===== src/rtl/ltc2387_conv_sequencer.sv =====
// LTC2387-18 conversion sequencer: CNV timing, ADC clock-burst gating, word capture
// and a valid/ready output register with sticky overrun/timeout flags.
module ltc2387_conv_sequencer #(
  parameter int CNV_HIGH_CYCLES = 2,
  parameter int CONV_CYCLES     = 20,
  parameter int BURST_CYCLES    = 9,
  parameter int TIMEOUT_CYCLES  = 8,
  parameter int PERIOD_W        = 16,
  parameter int COUNT_W         = 16
) (
  input  logic                sys_clk,
  input  logic                reset,
  input  logic                start,
  input  logic                stop,
  input  logic [PERIOD_W-1:0] period,
  input  logic [COUNT_W-1:0]  num_samples,
  input  logic                err_clear,
  output logic                cnv,
  output logic                clk_en,
  input  logic [17:0]         adc_data_in,
  input  logic                adc_data_valid_in,
  output logic [17:0]         sample_data,
  output logic                sample_valid,
  input  logic                sample_ready,
  output logic                busy,
  output logic                done,
  output logic                overrun,
  output logic                timeout
);

  localparam int MIN_PERIOD = CONV_CYCLES + BURST_CYCLES + TIMEOUT_CYCLES;

  localparam logic [PERIOD_W-1:0] T_ONE        = PERIOD_W'(1);
  localparam logic [PERIOD_W-1:0] T_CNV_HIGH   = PERIOD_W'(CNV_HIGH_CYCLES);
  localparam logic [PERIOD_W-1:0] T_CONV_LAST  = PERIOD_W'(CONV_CYCLES - 1);
  localparam logic [PERIOD_W-1:0] T_BURST_LAST = PERIOD_W'(CONV_CYCLES + BURST_CYCLES - 1);
  localparam logic [PERIOD_W-1:0] T_WIN_LAST   = PERIOD_W'(MIN_PERIOD - 1);
  localparam logic [PERIOD_W-1:0] T_MIN_PERIOD = PERIOD_W'(MIN_PERIOD);
  localparam logic [COUNT_W-1:0]  N_ONE        = COUNT_W'(1);

  typedef enum logic [2:0] {
    S_IDLE,
    S_CONV,
    S_BURST,
    S_WAIT,
    S_HOLD
  } state_t;

  state_t              state, state_nxt;
  logic [PERIOD_W-1:0] t, t_nxt;
  logic [PERIOD_W-1:0] p_eff;
  logic [COUNT_W-1:0]  n_target, n_count;
  logic                stop_flag, got_word, done_nxt;
  logic                end_req, samples_met, last_window;
  logic                in_window, win_end, accept, load, drop, to_set, run_start;

  assign end_req     = stop_flag | stop;
  assign samples_met = (n_target != '0) && (n_count == n_target);
  assign last_window = (n_target != '0) && ((n_count + N_ONE) == n_target);

  // The timeline t runs 0..P-1 per conversion; BURST+WAIT is exactly the acceptance window.
  assign in_window = (state == S_BURST) || (state == S_WAIT);
  assign win_end   = (state == S_WAIT) && (t == T_WIN_LAST);
  assign accept    = in_window && adc_data_valid_in && !got_word;
  assign load      = accept && (!sample_valid || sample_ready);
  assign drop      = accept && sample_valid && !sample_ready;
  assign to_set    = win_end && !got_word && !accept;
  assign run_start = (state == S_IDLE) && (state_nxt == S_CONV);

  always_comb begin
    // NOTE: every signal driven here gets a default first, so no path can infer a latch.
    state_nxt = state;
    t_nxt     = t + T_ONE;
    done_nxt  = 1'b0;
    case (state)
      S_IDLE: begin
        t_nxt = '0;
        if (start && !stop) state_nxt = S_CONV;
      end
      S_CONV:  if (t == T_CONV_LAST)  state_nxt = S_BURST;
      S_BURST: if (t == T_BURST_LAST) state_nxt = S_WAIT;
      S_WAIT: begin
        if (t == T_WIN_LAST) begin
          if (end_req || (p_eff == T_MIN_PERIOD && last_window)) begin
            state_nxt = S_IDLE;
            t_nxt     = '0;
            done_nxt  = 1'b1;
          end else if (p_eff == T_MIN_PERIOD) begin
            state_nxt = S_CONV;
            t_nxt     = '0;
          end else begin
            state_nxt = S_HOLD;
          end
        end
      end
      S_HOLD: begin
        if (t == p_eff - T_ONE) begin
          t_nxt = '0;
          if (end_req || samples_met) begin
            state_nxt = S_IDLE;
            done_nxt  = 1'b1;
          end else begin
            state_nxt = S_CONV;
          end
        end
      end
      default: begin
        state_nxt = S_IDLE;
        t_nxt     = '0;
      end
    endcase
  end

  // NOTE: sequential state uses non-blocking assignments only; the async reset clears
  // every register so a reset mid-burst drops cnv/clk_en immediately.
  always_ff @(posedge sys_clk or posedge reset) begin
    if (reset) begin
      state        <= S_IDLE;
      t            <= '0;
      p_eff        <= '0;
      n_target     <= '0;
      n_count      <= '0;
      stop_flag    <= 1'b0;
      got_word     <= 1'b0;
      cnv          <= 1'b0;
      clk_en       <= 1'b0;
      busy         <= 1'b0;
      done         <= 1'b0;
      sample_data  <= '0;
      sample_valid <= 1'b0;
      overrun      <= 1'b0;
      timeout      <= 1'b0;
    end else begin
      state     <= state_nxt;
      t         <= t_nxt;
      cnv       <= (state_nxt == S_CONV) && (t_nxt < T_CNV_HIGH);
      clk_en    <= (state_nxt == S_BURST);
      busy      <= (state_nxt != S_IDLE);
      done      <= done_nxt;
      stop_flag <= (state_nxt == S_IDLE) ? 1'b0 : end_req;

      if (run_start) begin
        p_eff    <= (period < T_MIN_PERIOD) ? T_MIN_PERIOD : period;
        n_target <= num_samples;
        n_count  <= '0;
      end else if (win_end) begin
        n_count <= n_count + N_ONE;
      end

      if (state_nxt == S_CONV) got_word <= 1'b0;
      else if (accept)         got_word <= 1'b1;

      if (load) begin
        sample_data  <= adc_data_in;
        sample_valid <= 1'b1;
      end else if (sample_valid && sample_ready) begin
        sample_valid <= 1'b0;
      end

      // A set event in the same cycle as err_clear keeps the flag set.
      if (drop)           overrun <= 1'b1;
      else if (err_clear) overrun <= 1'b0;

      if (to_set)         timeout <= 1'b1;
      else if (err_clear) timeout <= 1'b0;
    end
  end

endmodule


===== config.mk =====
export PLATFORM = ihp-sg13g2
export DESIGN_NAME = ltc2387_conv_sequencer
export DESIGN_NICKNAME = d
export VERILOG_FILES = /design/src/rtl/ltc2387_conv_sequencer.sv
export SDC_FILE = /design/constraint.sdc
export NUM_CORES = 1
export LEC_CHECK = 0
export ABC_AREA = 1
export BUFFER_PORTS_ARGS = -buffer_cell sg13g2_buf_1
export CORE_ASPECT_RATIO = 1.2
export CORE_MARGIN = 24
export CORE_UTILIZATION = 50
export CTS_CLUSTER_SIZE = 7
export DETAILED_ROUTE_END_ITERATION = 8
export PLACE_DENSITY_LB_ADDON = 0.25
export SLEW_MARGIN = 0
export SYNTH_ARGS = -nofsm -noshare
export SYNTH_HDL_FRONTEND = slang
export SYNTH_SLANG_ARGS = --single-unit

===== constraint.sdc =====
create_clock -name sys_clk -period 2.2 [get_ports sys_clk]
set_input_delay 0.22 -clock sys_clk [delete_from_list [all_inputs] [get_ports sys_clk]]
set_output_delay 0.22 -clock sys_clk [all_outputs]
set_load 0.05 [all_outputs]

## Word level (Yosys, flattened, before mapping)

Index checks and enable logic that the tools add are counted.

- Register bits: 94
- Input bits: 57
- Output and inout port bits: 25
- Logic and storage cells: 98

- Add/sub/neg operators: 3
- Order comparisons: 2
- Equal/unequal tests: 13
- Mux-type cells: 30
- Bitwise operators: 1
- Reduce and logical (&&, ||, !) cells: 34

Operator list:

| kind | number |
|---|---|
| $mux 16 | 7 |
| $eq 16x16->1 | 3 |
| $pmux 16 s3 | 1 |
| $add 16x1->16 const B | 2 |
| $eq 16x5->1 const B | 2 |
| $eq 16x6->1 const B | 2 |
| $mux 3 | 7 |
| $lt 16x2->1 const B | 1 |
| $lt 16x6->1 const B | 1 |
| $reduce_bool 16->1 | 1 |
| $sub 16x1->16 const B | 1 |
| $logic_and 1x1->1 | 15 |
| $pmux 3 s5 | 1 |
| $mux 1 | 13 |
| $reduce_bool 2->1 | 5 |
| $eq 3x2->1 const B | 3 |
| $eq 3x1->1 const B | 2 |
| $logic_not 3->1 | 2 |
| $logic_not 1->1 | 5 |
| $logic_or 1x1->1 | 4 |
| $eq 3x3->1 const B | 1 |
| $reduce_bool 3->1 | 1 |
| $pmux 1 s2 | 1 |
| $reduce_or 2->1 | 1 |
| $or 1x1->1 | 1 |

## Depth between registers and ports, before layout

Gate-level depths: netlist of the first run.

- Depth in word-level cells: 11
- Mapped depth: 22
- Mapped depth without buffers: 21

## Least setup slack after synthesis of the first run

Ideal clock, no wire load.

- Path type: register to register
- Start: reg p_eff[0]
- End: reg cnv
- Arrival: 1.701 ns
- Data required time: 2.082 ns
- Slack: 0.381 ns
- Stages on the path, launching flop included: 20
- Path buffers: 2
- Clock period less this slack: 1.819 ns
- Cell sequence: dfrbpq_1 -> buf_8 -> nor2_2 -> nand4_1 -> buf_4 -> nor3_2 -> nand2_2 -> nor2_2 -> nand3_1 -> a21oi_1 -> nand2_1 -> nor3_2 -> nand2_2 -> nand2_2 -> nand2_2 -> o21ai_1 -> nand2_1 -> nor2_2 -> nand2_2 -> nor2b_2

- Cells in the longest elaborated chain, start to end: 8

Ends and longest elaborated chain:

| item | line | source |
|---|---|---|
| start: declaration | 51 | `logic [PERIOD_W-1:0] p_eff;` |
| start signal: assignment | 143 | `p_eff <= (period < T_MIN_PERIOD) ? T_MIN_PERIOD : period;` |
| parallel branches: the longest is 7 deep, another holds $sub 16x1->16 | n/a |  |
| $logic_and 1x1->1 * | 136 | `cnv <= (state_nxt == S_CONV) && (t_nxt < T_CNV_HIGH);` |
| end signal: assignment | 136 |  |
| end: declaration | 18 | `output logic cnv,` |

Mark *: on every way between the ends.
A chain may end at the register's enable or synchronous reset.

## Worst setup path in the final report of the first run

- Start: reg n_count[1]
- End: reg cnv

- Cells in the longest elaborated chain, start to end: 10

Ends and longest elaborated chain:

| item | line | source |
|---|---|---|
| start: declaration | 52 | `logic [COUNT_W-1:0] n_target, n_count;` |
| start signal: assignment | 147 | `n_count <= n_count + N_ONE;` |
| $add 16x1->16 | 59 | `assign last_window = (n_target != '0) && ((n_count + N_ONE) == n_target);` |
| $eq 16x16->1 | 59 |  |
| $logic_and 1x1->1 | 59 |  |
| $logic_and 1x1->1 | 84 | `if (end_req \|\| (p_eff == T_MIN_PERIOD && last_window)) begin` |
| $logic_or 1x1->1 | 84 |  |
| $mux 3 | 84 |  |
| $mux 3 | 83 | `if (t == T_WIN_LAST) begin` |
| $pmux 3 s5 * | 75 | `case (state)` |
| named net state_nxt[0] | 49 | `state_t state, state_nxt;` |
| $eq 3x1->1 * | 136 |  |
| $logic_and 1x1->1 * | 136 |  |

Mark *: on every way through the listed nets, which the timed path passes. The rest lies on a longest branch.

==> results.json, run 1 <==
{
  "outcome": "finished with violations",
  "failed_checks": "max-fanout violations",
  "synth_top_cell_by_area": "dfrbpq_1",
  "viasPerCell": 5.84,
  "worstMarginPinSlew_ps": 248,
  "grt_start_max_net_pins": 17,
  "wl_per_cell_um": 23.4,
  "die_h_um": 200,
  "port_buffers": 81,
  "core.rowCount": 39,
  "period_minus_slack_ps": 2040,
  "fmax_ghz": 0.489,
  "wl_um": 18000,
  "start_kind": "flip-flop",
  "relSlewSlack": 0.901,
  "peakVddDrop_uv": 15200,
  "reg2reg_to": "cnv$_DFF_PP0_",
  "cts.sinks": 94,
  "skew_ps": 5.47,
  "synth_nets": 691,
  "htree_levels": 4,
  "area_delta_synth_final_pct": 16.6,
  "synth.area.top_cells": "dfrbpq_1, nand2_1, nor2_1, mux2_1, inv_1",
  "fin_crit_sh": 0.929,
  "holdPathStages": 2,
  "synth.avg_cell_area_um2": 15.1,
  "cts-root-buf": "buf_8",
  "place.gp.congestion": 0.557,
  "nets": 826,
  "worst_slack_ps": 157,
  "yosys_warnings": 1,
  "drc": 0,
  "grt_antenna_before_repair": 0,
  "cts_buffer_depth": 2,
  "r2r_cells": 16,
  "slew_violations": 0,
  "insertedDiodeCount": 0,
  "yosys_register_bits": 94,
  "final_hold_viol_count": 0,
  "min_from": "err_clear",
  "setup_tns_ps": 0,
  "setup_viol": 0,
  "first_pass_iters": 4,
  "ios": 82,
  "nWellTaps": 0,
  "grt.overflow.total": 0,
  "synth_area_um2": 9590,
  "routed-via-count": 4490,
  "p_leak_nw": 514,
  "crit_type": "flip-flop to flip-flop",
  "synthCells": 634,
  "yosys.area.top_type_share": 0.480,
  "clkTransAtPathRegs_ps": 30,
  "max-cap-violations": 0,
  "drt_iter0_drc": 231,
  "dp_slack_ps": 41.7,
  "power_w": 0.00665,
  "dieArea_um2": 34800,
  "fillCellCount": 1051,
  "ys_types": 30,
  "start_util": 0.515,
  "dp_cells": 739,
  "postLayoutCoreUtil": 0.601,
  "drive_above_1_share": 0.0806,
  "rsz0062_at_grt": "no",
  "cts_buffers": 17,
  "seq_area_frac_synth": 0.480,
  "cts_tree": "built",
  "worstPathMaxFanout": 5,
  "grt_pass1_vias": 4503,
  "clk_latency_ps": 300,
  "r2r_slack_ps": 160,
  "drv_fanout": 1,
  "grt_pass1_wl_um": 28400,
  "core_um2": 18600,
  "hpwl_um": 14400,
  "r2r_start": "n_count[1]$_DFFE_PP0P_",
  "endpoint_kind": "flip-flop",
  "grt_use_total": 0.0706,
  "instances_no_fill": 769,
  "hold_path.class": "input pin to flip-flop",
  "arrival_ps": 2220,
  "worstPathRequired_ps": 2380,
  "die_w_um": 174,
  "whs_endpoint": "timeout$_DFFE_PP0P_",
  "p_per_area_nw_per_um2": 595,
  "antenna_left": 0
}
[Yosys cell counts, drive strengths merged]
| library cell | count |
|---|---|
| nor3 | 26 |
| xor2 | 15 |
| xnor2 | 27 |
| buf | 17 |
| nand4 | 15 |
| inv | 74 |
| and3 | 1 |
| and2 | 3 |
| a21o | 1 |
| nor2 | 91 |
| a21oi | 38 |
| nor2b | 19 |
| a22oi | 3 |
| nand3b | 1 |
| o21ai | 27 |
| nand3 | 31 |
| nor4 | 12 |
| nand2 | 105 |
| and4 | 1 |
| dfrbpq | 94 |
| a221oi | 1 |
| mux2 | 23 |
| nand2b | 9 |
[worst max-delay path by stage]
stage,from,to,slack [ps],depth (start not counted)
2_1_floorplan,reset,busy$_DFF_PP0_,150,1
3_3_place_gp,n_count[0]$_DFFE_PP0P_,cnv$_DFF_PP0_,90,15
3_5_place_dp,n_count[0]$_DFFE_PP0P_,cnv$_DFF_PP0_,40,15
4_1_cts,n_count[0]$_DFFE_PP0P_,cnv$_DFF_PP0_,20,15
5_1_grt,p_eff[4]$_DFFE_PP0P_,cnv$_DFF_PP0_,1,19
6_report,n_count[1]$_DFFE_PP0P_,cnv$_DFF_PP0_,160,16
[through the flow]
stage	hold WS, ps	cell area, um2
3_3_place_gp	279	10300
6_report	87.1	11200
4_1_cts	76.8	11100
5_1_grt	64.2	11200
3_5_place_dp	288	10300
2_1_floorplan	281	9590
[cell families (layout without fill, tap and decap cells)]
| group | Yosys count | after routing | synth area share |
|---|---|---|---|
| AOI/OAI and AO/OA | 70 | 70 | 0.0677 |
| DFF | 94 | 94 | 0.480 |
| muxes | 23 | 23 | 0.0435 |
| xor gates and xnor gates | 42 | 42 | 0.0636 |
| buffers and inverters | 91 | 226 | 0.0606 |
| and+or+nand+nor | 314 | 314 | 0.284 |
[final cells by class]
type	instances	area, um2	area share
clock buffers	17	749	0.0670
repair buffers	133	994	0.0890
inverters	74	403	0.0360
multi-input cells	449	4410	0.395
clock inverters	2	10.9	0.000974
flip-flops and latches	94	4610	0.412
[routing by layer]
metal | vias to the layer above | routed length (um) | GRT usage
Metal2 | 1999 | 9180 | 0.174
Metal4 | 0 | 698 | 0.00336
Metal1 | 2402 | - | -
Metal5 | - | 0 | 0
Metal3 | 89 | 8140 | 0.113
[critical path, cell delays in order (launching register included)]
cell and delay [ps]:
dfrbpq_1 230, nand2_2 110, nor3_2 110, nand3_1 180, nor3_2 150, nand4_1 160, buf_4 120, nor3_2 100
nand3_1 140, xnor2_1 130, nand2_2 60, nand3_1 90, nand2_2 90, nand2_1 90, nor2_2 80, nand2_2 50
nor2b_2 40
[cells in the final DEF, fill, tap and decap left out, types with 16 or more instances in the layout]
master    Yosys  routed
a21oi_1      38      38
buf_1        12     128
buf_16        0      16
dfrbpq_1     94      93
inv_1        74      76
mux2_1       23      23
nand2_1      87      87
nand2_2      18      18
nand3_1      31      31
nor2_1       83      80
nor2b_1      18      18
nor3_1       19      19
o21ai_1      27      27
xnor2_1      27      27
[state kept, by name, indices dropped and copies added, names as in the netlist]
signal	flops
n_target	16
got_word	1
t	16
state	3
clk_en	1
timeout	1
busy	1
sample_data	18
cnv	1
sample_valid	1
overrun	1
n_count	16
stop_flag	1
done	1
p_eff	16
[where the power goes]
part	switching, W	internal, W
clock	0.000504	0.00109
combinational	0.00107	0.000670
sequential	0.000267	0.00305
[what timing repair did]
action | in CTS | in global routing
setup buffers | 0 | 11
endpoints found under the setup margin | 0 | 13
gates resized for setup | 0 | 4
hold buffers | 0 | 0
Note: power is estimated with default switching activity, not from simulation.
==> inputs of run 2 (changes only) <==
--- a/config.mk
+++ b/config.mk
@@ -7,12 +7,12 @@
 export LEC_CHECK = 0
 export ABC_AREA = 1
 export BUFFER_PORTS_ARGS = -buffer_cell sg13g2_buf_1
-export CORE_ASPECT_RATIO = 1.2
+export CORE_ASPECT_RATIO = 0.6
 export CORE_MARGIN = 24
 export CORE_UTILIZATION = 50
 export CTS_CLUSTER_SIZE = 7
 export DETAILED_ROUTE_END_ITERATION = 8
-export PLACE_DENSITY_LB_ADDON = 0.25
+export PLACE_DENSITY = 0.72
 export SLEW_MARGIN = 0
 export SYNTH_ARGS = -nofsm -noshare
 export SYNTH_HDL_FRONTEND = slang
==> run 2 against run 1 <==
  * The flow still finishes with violations (max-fanout violations)
  * Combinational power hardly changed
  * Total power is 0.95% higher
  * Global-route usage is 0.58 points higher
  * Worst hold slack got worse by 1.0 ps
  * Fmax shrank 2.2%
  * First-iteration DRC count down 9.5%
  * Register-to-register slack got worse by 50 ps
  * Setup slack lost 46 ps
  * Sequential share of layout area up 0.099 points
  * Routed wire length up 9.8%
  * Via count up 1.1%
  * Largest power group unchanged
  * Die area up 1.1%
==> results.json, run 2 (synthesized netlist as in run 1, its figures left out) <==
{
  "port_buffers": 81,
  "grt.overflow.total": 0,
  "ios": 82,
  "nets": 820,
  "relSlewSlack": 0.890,
  "worstMarginPinSlew_ps": 275,
  "failed_checks": "max-fanout violations",
  "hpwl_um": 16200,
  "dp_cells": 734,
  "nWellTaps": 0,
  "core.rowCount": 27,
  "worstPathMaxFanout": 4,
  "area_delta_synth_final_pct": 16.4,
  "skew_ps": 3.06,
  "first_pass_iters": 4,
  "endpoint_kind": "flip-flop",
  "grt_pass1_wl_um": 31100,
  "clk_latency_ps": 290,
  "cts_tree": "built",
  "routed-via-count": 4538,
  "arrival_ps": 2260,
  "crit_chain": "nand2_2 > nor3_2 > nand2_1 > nor2_1 > nand2_1 > nor2_2 > nand2_2 > nor2_2 > nand2_2 > nor4_2 > buf_1 > xnor2_1 > o21ai_1 > nand2_1 > nor2_2 > nand2_2 > nor2b_2",
  "slew_violations": 0,
  "period_minus_slack_ps": 2090,
  "worst_slack_ps": 111,
  "seq_area_um2": 4610,
  "grt_antenna_before_repair": 0,
  "regMostFlops": "sample_data",
  "path_delay_family": "simple AND/OR/NAND/NOR gates",
  "die_w_um": 227,
  "grt_start_max_net_pins": 17,
  "instances_no_fill": 763,
  "critPathMostFrequentCell": "nand2_2",
  "fin_crit_sh": 0.950,
  "start_util": 0.526,
  "drive_above_1_share": 0.0917,
  "cts_buffer_depth": 2,
  "cts-root-buf": "buf_8",
  "setup_tns_ps": 0,
  "wl_per_cell_um": 25.9,
  "die_h_um": 155,
  "p_per_area_nw_per_um2": 602,
  "dieArea_um2": 35200,
  "start_kind": "flip-flop",
  "setup_viol": 0,
  "max-cap-violations": 0,
  "insertedDiodeCount": 0,
  "peakVddDrop_uv": 8040,
  "drt_iter0_drc": 209,
  "place.gp.congestion": 0.522,
  "core_um2": 18200,
  "clkTransAtPathRegs_ps": 30,
  "wl_um": 19800,
  "cp_slowest_cell": "dfrbpq_1",
  "htree_levels": 4,
  "fmax_ghz": 0.479,
  "largest_register_ff_count": 18,
  "worstPathRequired_ps": 2370,
  "grt_use_total": 0.0764,
  "hold_path.class": "input pin to flip-flop",
  "drc": 0,
  "fillCellCount": 959,
  "multiInputGateArea_um2": 4440,
  "cp_num_buf_inv": 1,
  "crit_type": "flip-flop to flip-flop",
  "outcome": "finished with violations",
  "antenna_left": 0,
  "final_hold_viol_count": 0,
  "p_leak_nw": 503,
  "critPathMaxStageDelay_ps": 220,
  "cts_buffers": 17,
  "cts.sinks": 94,
  "final_common_cell": "buf_1",
  "dp_slack_ps": 47.8,
  "viasPerCell": 5.95,
  "grt_pass1_vias": 4860,
  "final_cell_mix": "buf_1, dfrbpq_1, nand2_1, nor2_1, inv_1",
  "drv_fanout": 1
}
[run 2: changes by cell type in the layout (fill, tap and decap cells not counted), moves of 2 or more]
cell,previous run,this run
buf_1,128,121
nand2_1,87,83
nand2_2,18,22
buf_2,3,5
dfrbpq_1,93,91
dfrbpq_2,1,3
[run 2: repair_timing]
action	in CTS	in global routing
setup buffers	0	10
hold buffers	0	0
setup endpoints to repair	0	16
resized for setup	0	13
[run 2: through the flow]
stage	utilization	hold WS (ps)	cell area (um2)	total power (W)
2_1_floorplan	-	281	9590	0.00464
3_3_place_gp	0.563	277	10300	0.00504
3_5_place_dp	0.563	284	10300	0.00509
4_1_cts	0.605	61.4	11000	0.00671
5_1_grt	0.612	54.4	11200	0.00705
6_report	0.612	86.1	11200	0.00672
[run 2: final timing paths]
check,end,cells past startpoint,slack (ps),start
worst max-delay path,cnv$_DFF_PP0_,17,110,t[0]$_DFF_PP0_
worst min-delay path,timeout$_DFFE_PP0P_,2,90,err_clear
worst max register to register,cnv$_DFF_PP0_,17,110,t[0]$_DFF_PP0_
worst min register to register,overrun$_DFFE_PP0P_,2,290,overrun$_DFFE_PP0P_
max in group asynchronous,p_eff[14]$_DFFE_PP0P_,5,1300,reset
min in group asynchronous,n_count[3]$_DFFE_PP0P_,2,260,reset
[run 2: final cells by class]
type	instances	area share
clock buffer	17	0.0672
multi-input combinational	449	0.398
timing repair buffer	127	0.0849
sequential	94	0.413
inverter	74	0.0361
clock inverter	2	0.000976
[run 2: report_power, final]
| part | internal [W] | total [W] | switching, W |
|---|---|---|---|
| Clock | 0.00109 | 0.00160 | 0.000506 |
| Sequential | 0.00305 | 0.00335 | 0.000302 |
| Combinational | 0.000672 | 0.00177 | 0.00109 |
[run 2: per-layer routing]
metal | global-route usage | vias to the layer above | share of wire | wire [um]
Metal3 | 0.140 | 81 | 0.50 | 9940
Metal2 | 0.168 | 2065 | 0.48 | 9450
Metal1 | - | 2392 | - | -
Metal5 | 0 | - | 0 | 0
Metal4 | 0 | 0 | 0.020 | 391
==> inputs of run 3 (changes only) <==
--- a/config.mk
+++ b/config.mk
@@ -5,7 +5,7 @@
 export SDC_FILE = /design/constraint.sdc
 export NUM_CORES = 1
 export LEC_CHECK = 0
-export ABC_AREA = 1
+export ABC_AREA = 0
 export BUFFER_PORTS_ARGS = -buffer_cell sg13g2_buf_1
 export CORE_ASPECT_RATIO = 0.6
 export CORE_MARGIN = 24
==> run 3 against run 2 <==
  * The flow still finishes with violations (max-fanout violations)
  * Final cell count down 14%
  * Fmax up 2.7%
  * Die area grew 1.8%
  * Critical path type unchanged
  * Clock power about the same
  * Non-clock buffer count is 8 lower
  * Via count fell by 3.8%
  * Area after synthesis up 2.4%
  * Synthesized cell count is 10% lower
  * Clock skew rose by 1.7 ps
  * Setup slack gained 55 ps
  * Critical endpoint is now t[12]$_DFF_PP0_
  * Design area is 1.5% lower
  * First-iteration DRC count is 10% higher
==> results.json, run 3 <==
{
  "drive_above_1_share": 0.0546,
  "cts_resized": 0,
  "drt_iter0_drc": 230,
  "worstPathRequired_ps": 2380,
  "cellInternalPower_w": 0.00335,
  "pwr-share-clk": 0.411,
  "rsz0062_at_grt": "no",
  "setup_tns_ps": 0,
  "regMostFlops": "sample_data",
  "p_comb_frac": 0.015,
  "skew_ps": 4.75,
  "synth_area_um2": 9820,
  "core_um2": 19100,
  "slew_violations": 0,
  "min_from": "num_samples[1]",
  "cts-root-buf": "buf_8",
  "cts_setup_buffers": 0,
  "hpwl_um": 15700,
  "synth_nets": 626,
  "largest_register_ff_count": 18,
  "fillCellCount": 1012,
  "clk_latency_ps": 300,
  "wl_um": 19600,
  "synth_comb_area_leader": "simple AND/OR/NAND/NOR gates",
  "nets": 716,
  "yosys_register_bits": 94,
  "crit_type": "flip-flop to flip-flop",
  "grt_start_max_net_pins": 17,
  "grt.overflow.total": 0,
  "netSwitchingFraction": 0.140,
  "grt_use_total": 0.0759,
  "start_util": 0.514,
  "clkTransAtPathRegs_ps": 30,
  "period_minus_slack_ps": 2030,
  "synth_top_cell_by_area": "dfrbpq_1",
  "fmax_ghz": 0.492,
  "die_w_um": 229,
  "instances_no_fill": 659,
  "synth-simple-area-share": 0.227,
  "drc": 0,
  "ys_types": 35,
  "place.gp.congestion": 0.517,
  "area_delta_synth_final_pct": 12.0,
  "failed_checks": "max-fanout violations",
  "cts.sinks": 94,
  "synth-xor-area-share": 0.0902,
  "ys_top_cells_by_count": "dfrbpq_1, mux2_1, nor2_1, buf_1, xnor2_1",
  "port_buffers": 81,
  "p_sw_w": 0.000545,
  "final_hold_viol_count": 0,
  "seq_area_frac_synth": 0.469,
  "start_kind": "flip-flop",
  "wl_per_cell_um": 29.7,
  "viasPerCell": 6.63,
  "holdBufCountCts": 0,
  "fin_crit_sh": 0.925,
  "dp_cells": 640,
  "p_leak_nw": 573,
  "holdPathStages": 3,
  "peakVddDrop_uv": 6160,
  "cts_buffers": 17,
  "outcome": "finished with violations",
  "final_cell_mix": "buf_1, dfrbpq_1, mux2_1, nor2_1, xnor2_1",
  "dieArea_um2": 35800,
  "ios": 82,
  "routed-via-count": 4366,
  "endpoint_kind": "flip-flop",
  "grt_pass1_wl_um": 31000,
  "setup_viol": 0,
  "synthCells": 569,
  "cts_tree": "built",
  "yosysMostFrequentCell": "dfrbpq_1",
  "htree_levels": 4,
  "first_pass_iters": 6,
  "dp_slack_ps": 226,
  "relSlewSlack": 0.861,
  "r2r_cells": 9,
  "final_common_cell": "buf_1",
  "yosys_warnings": 1,
  "synthFlopType": "dfrbpq_1",
  "cts_buffer_depth": 2,
  "drv_fanout": 1,
  "worst_slack_ps": 166,
  "antenna_left": 0,
  "core.rowCount": 28,
  "synth_compound_area_frac": 0.0663,
  "startpoint": "p_eff[1]$_DFFE_PP0P_",
  "p_per_area_nw_per_um2": 354,
  "synth.avg_cell_area_um2": 17.3,
  "nWellTaps": 0,
  "synth.area.top_cells": "dfrbpq_1, mux2_1, xnor2_1, xor2_1, nor2_1",
  "worstMarginPinSlew_ps": 349,
  "synthMuxAreaShare": 0.0887,
  "grt_antenna_before_repair": 0,
  "yosys.area.top_type_share": 0.469,
  "grt_pass1_vias": 4703,
  "hold_path.class": "input pin to flip-flop",
  "r2r_start": "p_eff[1]$_DFFE_PP0P_",
  "insertedDiodeCount": 0,
  "die_h_um": 157,
  "max-cap-violations": 0,
  "arrival_ps": 2210,
  "worstPathMaxFanout": 8,
  "seq_power_share": 0.575
}
==> run 3: per-stage QoR <==
step / hold slack [ps] / instance area (um2) / total power [W] / util
final: 90.6 / 11000 / 0.00389 / 0.576
after global routing: 73.6 / 11000 / 0.00399 / 0.576
after CTS: 51.2 / 11000 / 0.00392 / 0.576
after detailed placement: 282 / 10200 / 0.00232 / 0.536
after global placement: 278 / 10200 / 0.00231 / 0.536
after floorplan: 286 / 9820 / 0.00228 / -
==> run 3: logic make-up (layout without fill, tap and decap cells) <==
group,count (synthesis),after routing
and+or+nand+nor,232,232
DFF,94,94
buffers and inverters,70,160
AOI/OAI and AO/OA,64,64
xor gates and xnor gates,61,61
muxes,48,48
==> run 3: layout make-up <==
class | instances | area (um2) | area share
clock buffers | 17 | 749 | 0.0682
clock inverters | 2 | 10.9 | 0.000990
inverters | 22 | 120 | 0.0109
multi-input cells | 405 | 4640 | 0.422
flip-flops and latches | 94 | 4600 | 0.419
repair buffers | 119 | 873 | 0.0794
==> run 3: critical path, cell delays in order (launching register included) <==
cell	delay, ps
dfrbpq_1	230
nor3_2	250
nand4_1	290
or3_1	200
mux2_1	140
nor4_2	200
a21o_2	200
and2_2	180
buf_2	170
nor2_1	60
==> run 3: power groups by stage <==
stage / sequential (W) / combinational (W) / clock [W]
2_1_floorplan: 0.00226 / 0.0000183 / 0
5_1_grt: 0.00224 / 0.0000647 / 0.00169
4_1_cts: 0.00224 / 0.0000581 / 0.00162
3_3_place_gp: 0.00226 / 0.0000551 / 0
6_report: 0.00224 / 0.0000574 / 0.00160
3_5_place_dp: 0.00226 / 0.0000579 / 0
==> run 3: final timing paths <==
| check | end | slack [ps] |
|---|---|---|
| max in group asynchronous | n_count[2]$_DFFE_PP0P_ | 1280 |
| max reg2reg | t[12]$_DFF_PP0_ | 170 |
| max | t[12]$_DFF_PP0_ | 170 |
| min in group asynchronous | t[6]$_DFF_PP0_ | 320 |
| min | n_target[1]$_DFFE_PP0P_ | 90 |
| min reg2reg | overrun$_DFFE_PP0P_ | 300 |
==> run 3: layer usage <==
metal	part of all wire	wire length (um)	vias to the layer above	global-route usage
Metal5	0.00036	7	-	0
Metal4	0.023	446	2	0
Metal3	0.55	10700	97	0.146
Metal2	0.43	8420	2043	0.158
Metal1	-	-	2224	-
